$ cat src/rtl/preset_register_bank.sv
// Register bank with per-entry elaboration-time presets, one write port, one registered read port
// and a one-entry-per-cycle restore sequencer. Optional macro WRITE_LOCK_EN adds the writeLock input.
module preset_register_bank #(
  parameter int unsigned DATAWIDTH = 8,
  parameter int unsigned DEPTH     = 4,
  parameter int unsigned ADDRWIDTH = 2,
  parameter int unsigned INITREG   = 5,
  parameter int unsigned INITSTEP  = 0
) (
  input  logic                 clk,
  input  logic                 lowRst,
  input  logic                 wrEn,
  input  logic [ADDRWIDTH-1:0] wrAddr,
  input  logic [DATAWIDTH-1:0] wrData,
  input  logic [ADDRWIDTH-1:0] rdAddr,
  output logic [DATAWIDTH-1:0] rdData,
  input  logic                 restoreReq,
`ifdef WRITE_LOCK_EN
  input  logic                 writeLock,
`endif
  output logic                 busy,
  output logic                 done,
  output logic                 wrErr
);

  typedef enum logic {
    S_IDLE    = 1'b0,
    S_RESTORE = 1'b1
  } state_t;

  state_t                 r_state;
  logic [ADDRWIDTH-1:0]   r_ptr;
  logic                   w_restoring;
  logic                   w_lock;
  logic                   w_wr_in_range;
  logic                   w_wr_ok;
  logic [DATAWIDTH-1:0]   w_rd_sel;
  logic [DATAWIDTH-1:0]   w_regs [DEPTH];

  // Preset value of entry idx, wrapped to the register width; evaluated only as a constant.
  function automatic logic [DATAWIDTH-1:0] preset_f(input int unsigned idx);
    logic [63:0] v;
    v = 64'(INITREG) + 64'(idx) * 64'(INITSTEP);
    return DATAWIDTH'(v);
  endfunction

`ifdef WRITE_LOCK_EN
  assign w_lock = writeLock;
`else
  assign w_lock = 1'b0;
`endif

  assign w_restoring   = (r_state == S_RESTORE);
  assign w_wr_in_range = (32'(wrAddr) < DEPTH);
  assign w_wr_ok       = wrEn && !w_restoring && w_wr_in_range && !w_lock;

  // One register per entry so each carries its own constant reset/restore value.
  for (genvar g = 0; g < DEPTH; g++) begin : g_entry
    localparam logic [DATAWIDTH-1:0] PRESET = preset_f(g);
    logic [DATAWIDTH-1:0] r_q;

    always_ff @(posedge clk or negedge lowRst) begin
      if (!lowRst) begin
        r_q <= PRESET;
      end else if (w_restoring && (r_ptr == ADDRWIDTH'(g))) begin
        r_q <= PRESET;
      end else if (w_wr_ok && (wrAddr == ADDRWIDTH'(g))) begin
        r_q <= wrData;
      end
    end

    assign w_regs[g] = r_q;
  end

  // Unmapped read addresses fall through to zero.
  always_comb begin
    w_rd_sel = '0;
    for (int i = 0; i < DEPTH; i++) begin
      if (rdAddr == ADDRWIDTH'(i)) begin
        w_rd_sel = w_regs[i];
      end
    end
  end

  always_ff @(posedge clk or negedge lowRst) begin
    if (!lowRst) begin
      rdData <= '0;
      wrErr  <= 1'b0;
    end else begin
      rdData <= w_rd_sel;
      wrErr  <= wrEn && !w_wr_ok;
    end
  end

  // Restore sequencer: walks the pointer over every entry, then pulses done.
  always_ff @(posedge clk or negedge lowRst) begin
    if (!lowRst) begin
      r_state <= S_IDLE;
      r_ptr   <= '0;
      busy    <= 1'b0;
      done    <= 1'b0;
    end else begin
      done <= 1'b0;
      case (r_state)
        S_IDLE: begin
          if (restoreReq) begin
            r_state <= S_RESTORE;
            r_ptr   <= '0;
            busy    <= 1'b1;
          end
        end
        S_RESTORE: begin
          if (r_ptr == ADDRWIDTH'(DEPTH - 1)) begin
            r_state <= S_IDLE;
            r_ptr   <= '0;
            busy    <= 1'b0;
            done    <= 1'b1;
          end else begin
            r_ptr <= r_ptr + ADDRWIDTH'(1);
          end
        end
        default: begin
          r_state <= S_IDLE;
          r_ptr   <= '0;
          busy    <= 1'b0;
        end
      endcase
    end
  end

endmodule
$ cat config.mk
export PLATFORM = asap7
export DESIGN_NAME = preset_register_bank
export DESIGN_NICKNAME = d
export VERILOG_FILES = /design/src/rtl/preset_register_bank.sv
export SDC_FILE = /design/constraint.sdc
export NUM_CORES = 1
export LEC_CHECK = 0
export ABC_AREA = 0
export BUFFER_PORTS_ARGS = -buffer_cell BUFx2_ASAP7_75t_R
export CORE_MARGIN = 1
export CORE_UTILIZATION = 50
export CORNER = BC
export DETAILED_ROUTE_END_ITERATION = 8
export PLACE_DENSITY = 0.72
export SYNTH_ARGS = -nofsm -noshare
export SYNTH_HDL_FRONTEND = slang
export SYNTH_SLANG_ARGS = --single-unit
$ cat constraint.sdc
# times in ps, capacitances in fF
create_clock -name clk -period 368 [get_ports clk]
set_input_delay 18.4 -clock clk [delete_from_list [all_inputs] [get_ports clk]]
set_output_delay 18.4 -clock clk [all_outputs]
set_load 0.5 [all_outputs]
======== Word-level counts from Yosys, hierarchy flattened ========
Cells that the tools add are included.
operators by class
  multiplexer cells ....................... 23
  reduce and logical (&&, ||, !) cells .... 20
  bitwise gates (word level) .............. 1
  add/sub/neg operators ................... 1
  equality and inequality tests ........... 11
operator list
  cell                                                   number
  two-way mux 8 bit                                      12
  equality test 2 bit, second input constant             6
  logical AND 1 bit                                      10
  nonzero test 2 bit                                     4
  equality test 2 x 1 -> 1 bit, second input constant    3
  logical NOT 2 bit                                      3
  two-way mux 1 bit                                      6
  two-way mux 2 bit                                      2
  case mux 1 bit (2 select lines)                        2
  case mux 2 bit (2 select lines)                        1
  adder 2 x 1 -> 2 bit, second input constant            1
  logical NOT 1 bit                                      2
  inequality test 2 x 1 -> 1 bit, second input constant  1
  inequality test 2 bit, second input constant           1
  AND reduction 2 bit                                    1
  NOT 1 bit                                              1
storage, ports and cells
  bits in registers ....................... 46
  bits of input ports ..................... 16

======== Depth between registers and ports, before layout ========
Gate-level depths: netlist of run 1.
  depth after elaboration ................. 5
  gate-level depth with buffers ........... 5

======== Worst setup path after synthesis of run 1 ========
No wires, ideal clock.
  path kind ............................... register -> register
  start point ............................. register r_state
  end point ............................... register g_entry[2].r_q[4]
  path buffers ............................ 2
  slack ................................... 221.5 ps
  setup time .............................. 14.7 ps
  arrival time ............................ 131.8 ps
  cell stages (with the launch flop) ...... 6
  cell sequence ........................... DFFASRHQNx1 -> BUFx6f -> AND2x4 -> BUFx3 -> AND4x1 -> AO31x2
on the way
  longest elaborated chain between the ends .. 4
  elaborated cells on any way between the ends .. 6
  classes of those cells .................. mux: 1; reduce/logical: 5
RTL lines
  element                       line  source
  start, declared               31    state_t r_state;
  start signal, assigned        98    r_state <= S_IDLE;
  start signal, assigned        107   r_state <= S_RESTORE;
  start signal, assigned        114   r_state <= S_IDLE;
  logical NOT 1 bit             55    assign w_wr_ok = wrEn && !w_restoring && w_wr_in_range && !w_lock;
  logical AND 1 bit             55
  logical AND 1 bit             67    end else if (w_wr_ok && (wrAddr == ADDRWIDTH'(g))) begin
  nonzero test 2 bit (no line)  -
  end signal, assigned          68    r_q <= wrData;
  end, declared                 60    logic [DATAWIDTH-1:0] r_q;
Parallel ways exist; a longest one is shown, timed or not.
A chain may end at the register's enable or synchronous reset.

======== Worst setup path in the final report of run 1 ========
  start point ............................. register r_state
  end point ............................... register g_entry[1].r_q[4]
on the way
  longest elaborated chain between the ends .. 4
  elaborated cells on any way between the ends .. 6
  classes of those cells .................. mux: 1; reduce/logical: 5
RTL lines
  element                       line
  logical NOT 1 bit             55
  logical AND 1 bit             55
  logical AND 1 bit             67
  nonzero test 2 bit (no line)  -
  end signal, assigned          68
  end, declared                 60
Parallel ways exist; a longest one is shown, timed or not.

==> impl_metrics.toml, run 1 <==
[yosys]
ys_seq_area_frac = 0.4916
ys_types = 33
avgSynthCellArea_um2 = 0.1556
synth_fa_ha_area_frac = 0
netlist_instances = 228
synthSimpleGateAreaFrac = 0.1558
synthXorXnorAreaFrac = 0
ys_ff_latch = 46
yosysWarnings = 1
syn_area_um2 = 35.47
synth_compound_area_frac = 0.2462
synth_comb_area_leader = "compound AO/OA/AOI/OAI gates"

[drt]
dr.first_iter.drc_count = 38
drc = 0
vias = 2210
dr.pass1.iters = 3
viasPerCell = 6.088
routed_wl_um = 590
post_drt_wl_per_cell_um = 1.625
ant_nets = 0

[sta]
worst_slack_ps = 163.1
tightest_slew_ps = 154.8
rsz0062_at_grt = "false"
min_period_over_period = 0.5568
slew_viol_final = 0
clock_skew_ps = 3.300
max_freq_ghz = 4.881
finalHoldViolCount = 0
period_minus_slack_ps = 204.9
tns_ps = 0
finalSetupViolCount = 0
max_slew_margin = 0.5161

[critical_path]
criticalPathCategory = "flop to flop"
crit_buf_inv = 1
r2r_end = "g_entry[1].r_q[4]"
cp-startpoint = "r_state"
rrSetupSlack_ps = 163
ff2ff_path_depth = 3
crit_path_cell_trace = "INVx3, OR4x1, OAI22x1"
setup.worst_path.end = "g_entry[1].r_q[4]"
r2r_start = "r_state"
critPathSlowestCell = "DFFASRHQNx1"
required_ps = 396
slowest_delay_ps = 93
worstPathArrival_ps = 233
critical-path-top-delay-family = "flip-flops"
critPathMaxFanout = 17
worst_setup_path_end_kind = "flop"
crit_cells = 3
start_kind = "flop"

[layout]
syn_to_final_growth_pct = 15.99
antenna_cells = 0
nNetsFinal = 318
drive_gt1_frac = 0.2838

[clock_tree]
post_cts_resized = 0
post-cts-setup-buffers = 0
ctsRootBufferMaster = "BUFx2"
cts_tree = "done"
htree_levels = 2
cts.sinks = 46
worstSkewPairLatency_ps = 41
clkTransAtPathRegs_ps = 32
hold_buffers = 13
cts_buffers = 5
cts_max_path_buffers = 2

[global_route]
overflow = 0
grtUsageTotal = 0.06838
grt_pass1_wl_um = 950
grt_pass1_vias = 1942
grt_max_degree = 47

[floorplanning]
fp.dieH_um = 10.42
core_area_um2 = 67.80
die-area_um2 = 108.6
die_w_um = 10.42
initial_utilization = 0.5232
num_rows = 30
ioPinCount = 27

[power]
leakagePower_nw = 17.56
ir_drop_mv = 3.062
p_per_area_nw_per_um2 = 15230

[placement]
hpwlAfterDp_um = 443.9
place_congestion = 0.5224
preCtsSetupSlack_ps = 167.9
io_buffers = 26

[flow_run]
maxCapViolCount = 0

[outcome]
outcome = "completed"

[worst_hold_path]
holdCritPathClass = "input port to flop"
## logic make-up (layout without fill, tap and decap cells)
| kind of cell | count (synthesis) | in the layout |
|---|---|---|
| DFF | 46 | 46 |
| other | 1 | 46 |
| buffers and inverters | 67 | 97 |
| AOI/OAI and AO/OA | 60 | 60 |
| and+or+nand+nor | 54 | 54 |
## registers in the layout (all words and copies together), names as in the netlist
name,flops
r_state,1
rdData,8
g_entry.r_q,32
busy,1
wrErr,1
r_ptr,2
done,1
## cell usage in the layout (no fill, tap or decap), types with 8 or more instances in the layout
master and n:
AO21x1 15, AO31x2 12, BUFx2 44, DFFASRHQNx1 46, INVx1 48, NAND2x1 12, NOR2x1 9, OA211x2 8
TIEHIx1 46
## worst min-delay path: stages
cell and delay, ps:
BUFx2 10, BUFx2 15, INVx1 7, OAI22x1 6
## cell usage after synthesis
library cell	count	area share
INVx1	48	0.059
DFFASRHQNx1	46	0.49
AO21x1	15	0.037
AO31x2	12	0.079
NAND2x1	12	0.030
BUFx2	9	0.018
NOR2x1	9	0.022
OA211x2	8	0.026
AND4x1	7	0.020
AO32x1	7	0.023
AND5x1	6	0.020
OAI22x1	6	0.025
OA31x2	5	0.031
BUFx3	4	0.0099
OR4x1	4	0.012
AND3x1	3	0.0074
BUFx4f	3	0.0099
OR3x1	3	0.0074
AND2x2	2	0.0049
AND2x4	2	0.0082
AOI22x1	2	0.0082
OA21x2	2	0.0058
OA22x2	2	0.0082
OR5x1	2	0.0066
AND4x2	1	0.0033
AOI21x1	1	0.0033
BUFx6f	1	0.0041
INVx2	1	0.0016
INVx3	1	0.0021
NOR2x2	1	0.0041
NOR3x2	1	0.0082
OR2x2	1	0.0025
TIEHIx1	1	0.0012
## worst min path at each step
stage,startpoint,end,slack [ps],cells after the start
floorplan,lowRst,g_entry[0].r_q[0],-7,0
global placement,wrData[1],g_entry[1].r_q[1],35,3
detailed placement,wrData[1],g_entry[1].r_q[1],35,3
CTS,wrData[2],g_entry[3].r_q[2],0.2,4
global route,wrData[2],g_entry[3].r_q[2],0.2,4
finish,wrData[6],g_entry[1].r_q[6],0.1,4
## power breakdown
group          switching, W  leakage (nW)  internal, W
registers         0.0000518          5.09     0.000246
logic              0.000126          12.1     0.000114
clock network     0.0000640         0.397    0.0000240
## per-layer routing
layer | wire length [um] | global-route usage | share of wire
M7 | 0 | 0 | 0
M6 | 0 | 0 | 0
M5 | 23 | 0.02460 | 0.039
M4 | 47 | 0.01626 | 0.080
M3 | 289 | 0.1332 | 0.49
M2 | 230 | 0.1612 | 0.39
## per-stage QoR
step             util  cells  hold WS [ps]  power (W)  instance area (um^2)
6_report       0.6069    363        0.1412  0.0006267                 41.14
5_1_grt        0.6069    363        0.2249  0.0006464                 41.14
4_1_cts        0.6069    363        0.2265  0.0006280                 41.14
3_5_place_dp   0.5839    342         35.44  0.0005407                 39.58
3_3_place_gp   0.5839    342         35.13  0.0005361                 39.58
2_1_floorplan       -    273        -7.392  0.0005099                 37.44
## final cells by class
class	instances	area (um^2)
clock buffer	5	0.3645
timing repair buffer	39	2.843
clock inverter	3	0.2479
tie	46	2.012
tap	60	1.750
sequential	46	17.44
fill	361	26.65
inverter	50	2.231
multi-input combinational	114	14.26
No activity file was read; power rests on OpenSTA's default activity.
==> run 2: changes to the inputs <==
--- a/config.mk
+++ b/config.mk
@@ -5,7 +5,7 @@
 export SDC_FILE = /design/constraint.sdc
 export NUM_CORES = 1
 export LEC_CHECK = 0
-export ABC_AREA = 0
+export ABC_AREA = 1
 export BUFFER_PORTS_ARGS = -buffer_cell BUFx2_ASAP7_75t_R
 export CORE_MARGIN = 1
 export CORE_UTILIZATION = 50
==> constraint.sdc (replaced) <==
# times in ps, capacitances in fF
create_clock -name clk -period 200 [get_ports clk]
set_input_delay 10 -clock clk [delete_from_list [all_inputs] [get_ports clk]]
set_output_delay 10 -clock clk [all_outputs]
set_load 0.5 [all_outputs]
==> impl_metrics.toml, run 2 <==
[outcome]
outcome = "completed"

[global_route]
grt_pass1_wl_um = 975
gr-usage-m3 = 0.1291
gr-usage-m4 = 0.02283
grt-busiest-layer = "M2"
gr-usage-m2 = 0.1711
overflow = 0
grtUsageTotal = 0.07005
grt_pass1_vias = 2046
grt_max_degree = 26

[drt]
drc = 0
post_drt_wl_per_cell_um = 1.444
dr.pass1.iters = 3
ant_nets = 0
routed_wl_um = 579
dr.first_iter.drc_count = 27
vias = 2225
viasPerCell = 5.549

[sta]
rsz0062_at_grt = "false"
finalSetupViolCount = 0
clock_skew_ps = 3.851
tightest_slew_ps = 77.49
worst_slack_ps = 15.00
min_period_over_period = 0.9250
slew_viol_final = 0
period_minus_slack_ps = 185.0
max_freq_ghz = 5.405
max_slew_margin = 0.7579
finalHoldViolCount = 0
tns_ps = 0

[flow_run]
maxCapViolCount = 0

[layout]
layout_common_cells = "BUFx2, INVx1, NAND2x1, DFFASRHQNx1, TIEHIx1"
layout.cells.most_common = "BUFx2"
nNetsFinal = 356
antenna_cells = 0
fillers = 360
largestRegisters = "g_entry.r_q: 32 flops, rdData: 8 flops, r_ptr: 2 flops"
syn_to_final_growth_pct = 23.89
top_register = "g_entry.r_q"
drive_gt1_frac = 0.2141
largest_register_ffs = 32

[power]
p_per_area_nw_per_um2 = 27480
leakagePower_nw = 19.77
ir_drop_mv = 5.638

[critical_path]
critPathMaxFanout = 9
worstPathArrival_ps = 222
slowest_delay_ps = 73
critical-path-top-delay-family = "simple AND/OR/NAND/NOR gates"
critPathSlowestCell = "DFFASRHQNx1"
criticalPathCategory = "flop to flop"
crit_buf_inv = 0
required_ps = 237
worst_setup_path_end_kind = "flop"
start_kind = "flop"
crit_path_cell_trace = "NAND2x2, NOR2x2, NOR2x1, AOI21x1"

[yosys]
netlist_instances = 236
ys_seq_area_frac = 0.5013
yosysWarnings = 1
synth.most_common_cell = "INVx1"
ys_ff_latch = 46
netlist_top_cells_count = "INVx1, NAND2x1, DFFASRHQNx1"
yosys.area.top_type = "DFFASRHQNx1"
ys_types = 18
ys.flop_type = "DFFASRHQNx1"
synthTopCellsByArea = "DFFASRHQNx1, NAND2x1, OAI21x1, AOI22x1, INVx1"
synthArstFlopShare = 1.000
yosysTopAreaCellShare = 0.5013
syn_area_um2 = 34.79
avgSynthCellArea_um2 = 0.1474

[clock_tree]
cts_tree = "done"
hold_buffers = 27
cts.sinks = 46
cts_max_path_buffers = 2
cts_buffers = 5
worstSkewPairLatency_ps = 41
post-cts-setup-buffers = 0
clkTransAtPathRegs_ps = 32
htree_levels = 2
ctsRootBufferMaster = "BUFx2"
post_cts_resized = 0

[placement]
preCtsSetupSlack_ps = 20.93
io_buffers = 26
hpwlAfterDp_um = 449.2
place_congestion = 0.5215

[floorplanning]
core_area_um2 = 66.92
die_w_um = 10.34
initial_utilization = 0.5198
die-area_um2 = 106.9
fp.dieH_um = 10.34
ioPinCount = 27
num_rows = 30

[worst_hold_path]
holdCritPathClass = "input port to async pin"
[run 2: metal layers]
layer	vias to the layer above	routed length, um
M7	-	0
M6	0	0
M5	0	19
M4	18	56
M3	110	273
M2	1205	230
M1	892	-
[run 2: area by class of cell]
class	count	area (um^2)	area share
flip-flops and latches	46	17.44	0.4046
inverters	51	2.260	0.05244
tie cells	46	2.012	0.04668
clock buffers	7	0.7727	0.01793
well taps	60	1.750	0.04060
clock inverters	1	0.08748	0.002030
repair buffers	54	3.951	0.09168
multi-input cells	136	14.83	0.3440
[run 2: path summary, 6_finish.rpt]
| check | to | start | cells after the start | slack, ps |
|---|---|---|---|---|
| worst max-delay path | g_entry[0].r_q[2] | r_state | 4 | 15 |
| worst min-delay path | wrErr | lowRst | 4 | 3 |
| worst max register to register | g_entry[0].r_q[2] | r_state | 4 | 15 |
| worst min register to register | g_entry[2].r_q[4] | g_entry[2].r_q[4] | 1 | 38 |
| max in group asynchronous | g_entry[0].r_q[0] | lowRst | 4 | 147 |
| min in group clk | busy | restoreReq | 4 | 4 |
[run 2: stage by stage]
| step | hold slack (ps) | total power, W | cell area (um^2) | std cells | util |
|---|---|---|---|---|---|
| 2_1_floorplan | -15.79 | 0.0008911 | 36.76 | 281 | - |
| 3_3_place_gp | 24.53 | 0.0009714 | 40.27 | 366 | 0.6017 |
| 3_5_place_dp | 24.50 | 0.0009756 | 40.27 | 366 | 0.6017 |
| 4_1_cts | 3.107 | 0.001190 | 43.10 | 401 | 0.6440 |
| 5_1_grt | 1.154 | 0.001227 | 43.10 | 401 | 0.6440 |
| 6_report | 2.616 | 0.001184 | 43.10 | 401 | 0.6440 |
[run 2: cell families after synthesis]
kind of cell	count (synthesis)	synth area share
AOI/OAI and AO/OA	52	0.1861
buffers and inverters	53	0.07125
DFF	46	0.5013
other	1	0.001257
and+or+nand+nor	84	0.2402
[run 2: power by group]
group	total, W	internal (W)	switching (W)
registers	0.000540	0.000446	0.0000936
logic	0.000435	0.000160	0.000276
clock network	0.000209	0.0000941	0.000115
total	0.00118	0.000700	0.000484
[run 2: worst reg2reg max path: stages, from the launching register on]
cell and delay (ps):
DFFASRHQNx1 73, NAND2x2 44, NOR2x2 32, NOR2x1 22, AOI21x1 10
==> run 3: changes to the inputs <==
--- a/config.mk
+++ b/config.mk
@@ -12,6 +12,7 @@
 export CORNER = BC
 export DETAILED_ROUTE_END_ITERATION = 8
 export PLACE_DENSITY = 0.72
+export REMOVE_ABC_BUFFERS = 1
 export SYNTH_ARGS = -nofsm -noshare
 export SYNTH_HDL_FRONTEND = slang
 export SYNTH_SLANG_ARGS = --single-unit
==> impl_metrics.toml, run 3 (same netlist as run 2, synthesis figures left out) <==
[outcome]
outcome = "finished with violations"
violations = "negative hold slack"

[critical_path]
ff2ff_path_depth = 4
critPathSlowestCell = "DFFASRHQNx1"
worstPathArrival_ps = 217
worst_setup_path_end_kind = "flop"
required_ps = 237
slowest_delay_ps = 72
rrSetupSlack_ps = 20
start_kind = "flop"
crit_buf_inv = 0
criticalPathCategory = "flop to flop"
r2r_start = "r_state"
r2r_end = "g_entry[3].r_q[4]"
critical-path-top-delay-family = "simple AND/OR/NAND/NOR gates"
critPathMaxFanout = 9
crit_path_cell_trace = "NAND2x2, NOR2x2, NAND2x1, OAI21x1"

[power]
ir_drop_mv = 5.733
p_total_w = 0.001132
leakagePower_nw = 19.27
p_per_area_nw_per_um2 = 26580

[clock_tree]
htree_levels = 2
ctsRootBufferMaster = "BUFx2"
cts_max_path_buffers = 2
clkTransAtPathRegs_ps = 30
cts_buffers = 5
worstSkewPairLatency_ps = 40
post_cts_resized = 0
cts.sinks = 46
cts_tree = "done"
post-cts-setup-buffers = 0

[drt]
vias = 2232
drc = 0
wl_m3_um = 290
viasPerCell = 5.608
top_layer = "M5"
dr.pass1.iters = 3
post_drt_wl_per_cell_um = 1.480
wl_m2_um = 231
routed_wl_um = 589
ant_nets = 0
dr.first_iter.drc_count = 28
m4_length_um = 45

[placement]
place_congestion = 0.5316
dpl_cell_area_um2 = 40.27
io_buffers = 26
hpwlAfterDp_um = 459

[layout]
top_register = "g_entry.r_q"
drive_gt1_frac = 0.2071
final_util = 0.6366
layout.cells.most_common = "BUFx2"
nNetsFinal = 353
seqCellArea_um2 = 17.44
fillers = 374
antenna_cells = 0
layout_common_cells = "BUFx2, INVx1, NAND2x1, DFFASRHQNx1, TIEHIx1"
multi_input_area_um2 = 14.83
largest_register_ffs = 32
syn_to_final_growth_pct = 22.46
largestRegisters = "g_entry.r_q: 32 flops, rdData: 8 flops, r_ptr: 2 flops"
design_area_um2 = 42.60

[global_route]
grt_pass1_vias = 2146
grt_max_degree = 36
grt_pass1_wl_um = 995
grtUsageTotal = 0.07216
overflow = 0

[sta]
clock_skew_ps = 3.599
min_period_over_period = 0.9017
tightest_slew_ps = 130.9
slew_viol_final = 0
max_slew_margin = 0.5910
rsz0062_at_grt = "false"
period_minus_slack_ps = 180.3
hold_slack_ps = -1.663
finalSetupViolCount = 0
tns_ps = 0
max_freq_ghz = 5.545
finalHoldViolCount = 1

[floorplanning]
fp.dieH_um = 10.34
ioPinCount = 27
num_rows = 30
initial_utilization = 0.5198
core_area_um2 = 66.92
die-area_um2 = 106.9
die_w_um = 10.34

[flow_run]
maxCapViolCount = 0

[worst_hold_path]
holdCritPathClass = "input port to async pin"
==> run 3: cell types whose count changed in the layout (fill, tap and decap cells not counted), sizes merged <==
cell,previous run,this run
BUF,61,58
==> run 3: worst max path at each step <==
stage / startpoint / endpoint / cells after the start
6_report: r_state / g_entry[3].r_q[4] / 4
3_5_place_dp: r_state / g_entry[0].r_q[0] / 4
4_1_cts: r_state / g_entry[0].r_q[0] / 4
3_3_place_gp: r_state / g_entry[2].r_q[4] / 4
5_1_grt: r_ptr[0] / g_entry[0].r_q[6] / 5
2_1_floorplan: r_state / g_entry[0].r_q[0] / 4
==> run 3: per-stage QoR <==
step / cells / hold WS [ps] / setup WS (ps)
CTS: 398 / 1.211 / 19.76
detailed placement: 366 / 29.75 / 23.76
finish: 398 / -1.663 / 19.66
floorplan: 279 / -15.79 / 36.04
global route: 398 / 0.2247 / 12.64
global placement: 366 / 29.66 / 25.19
==> run 3: worst reg2reg max path, stage delays in order, from the launching register on <==
cell and delay [ps]:
DFFASRHQNx1 72, NAND2x2 44, NOR2x2 30, NAND2x1 20
OAI21x1 10
==> run 3: what timing repair did <==
item	CTS	global route
hold buffers	24	0
hold endpoints to repair	63	0
endpoints found under the setup margin	0	0
==> run 3: cell type report <==
cell class,count,share of cell area
clock buffers,7,0.01198
flip-flops and latches,46,0.4093
well taps,60,0.04107
repair buffers,51,0.08761
clock inverters,1,0.001711
multi-input cells,136,0.3480
inverters,51,0.05305
tie cells,46,0.04723
==> run 3: report_power, final <==
group	switching, W	internal, W	total, W
clock	0.000110	0.0000496	0.000159
combinational	0.000274	0.000158	0.000432
sequential	0.0000950	0.000446	0.000541
==> run 3: layer usage <==
metal	GRT usage	vias to the layer above
M1	-	886
M4	0.02133	24
M2	0.1635	1230
M5	0.02336	0
M6	0	0
M3	0.1446	92
M7	0	-
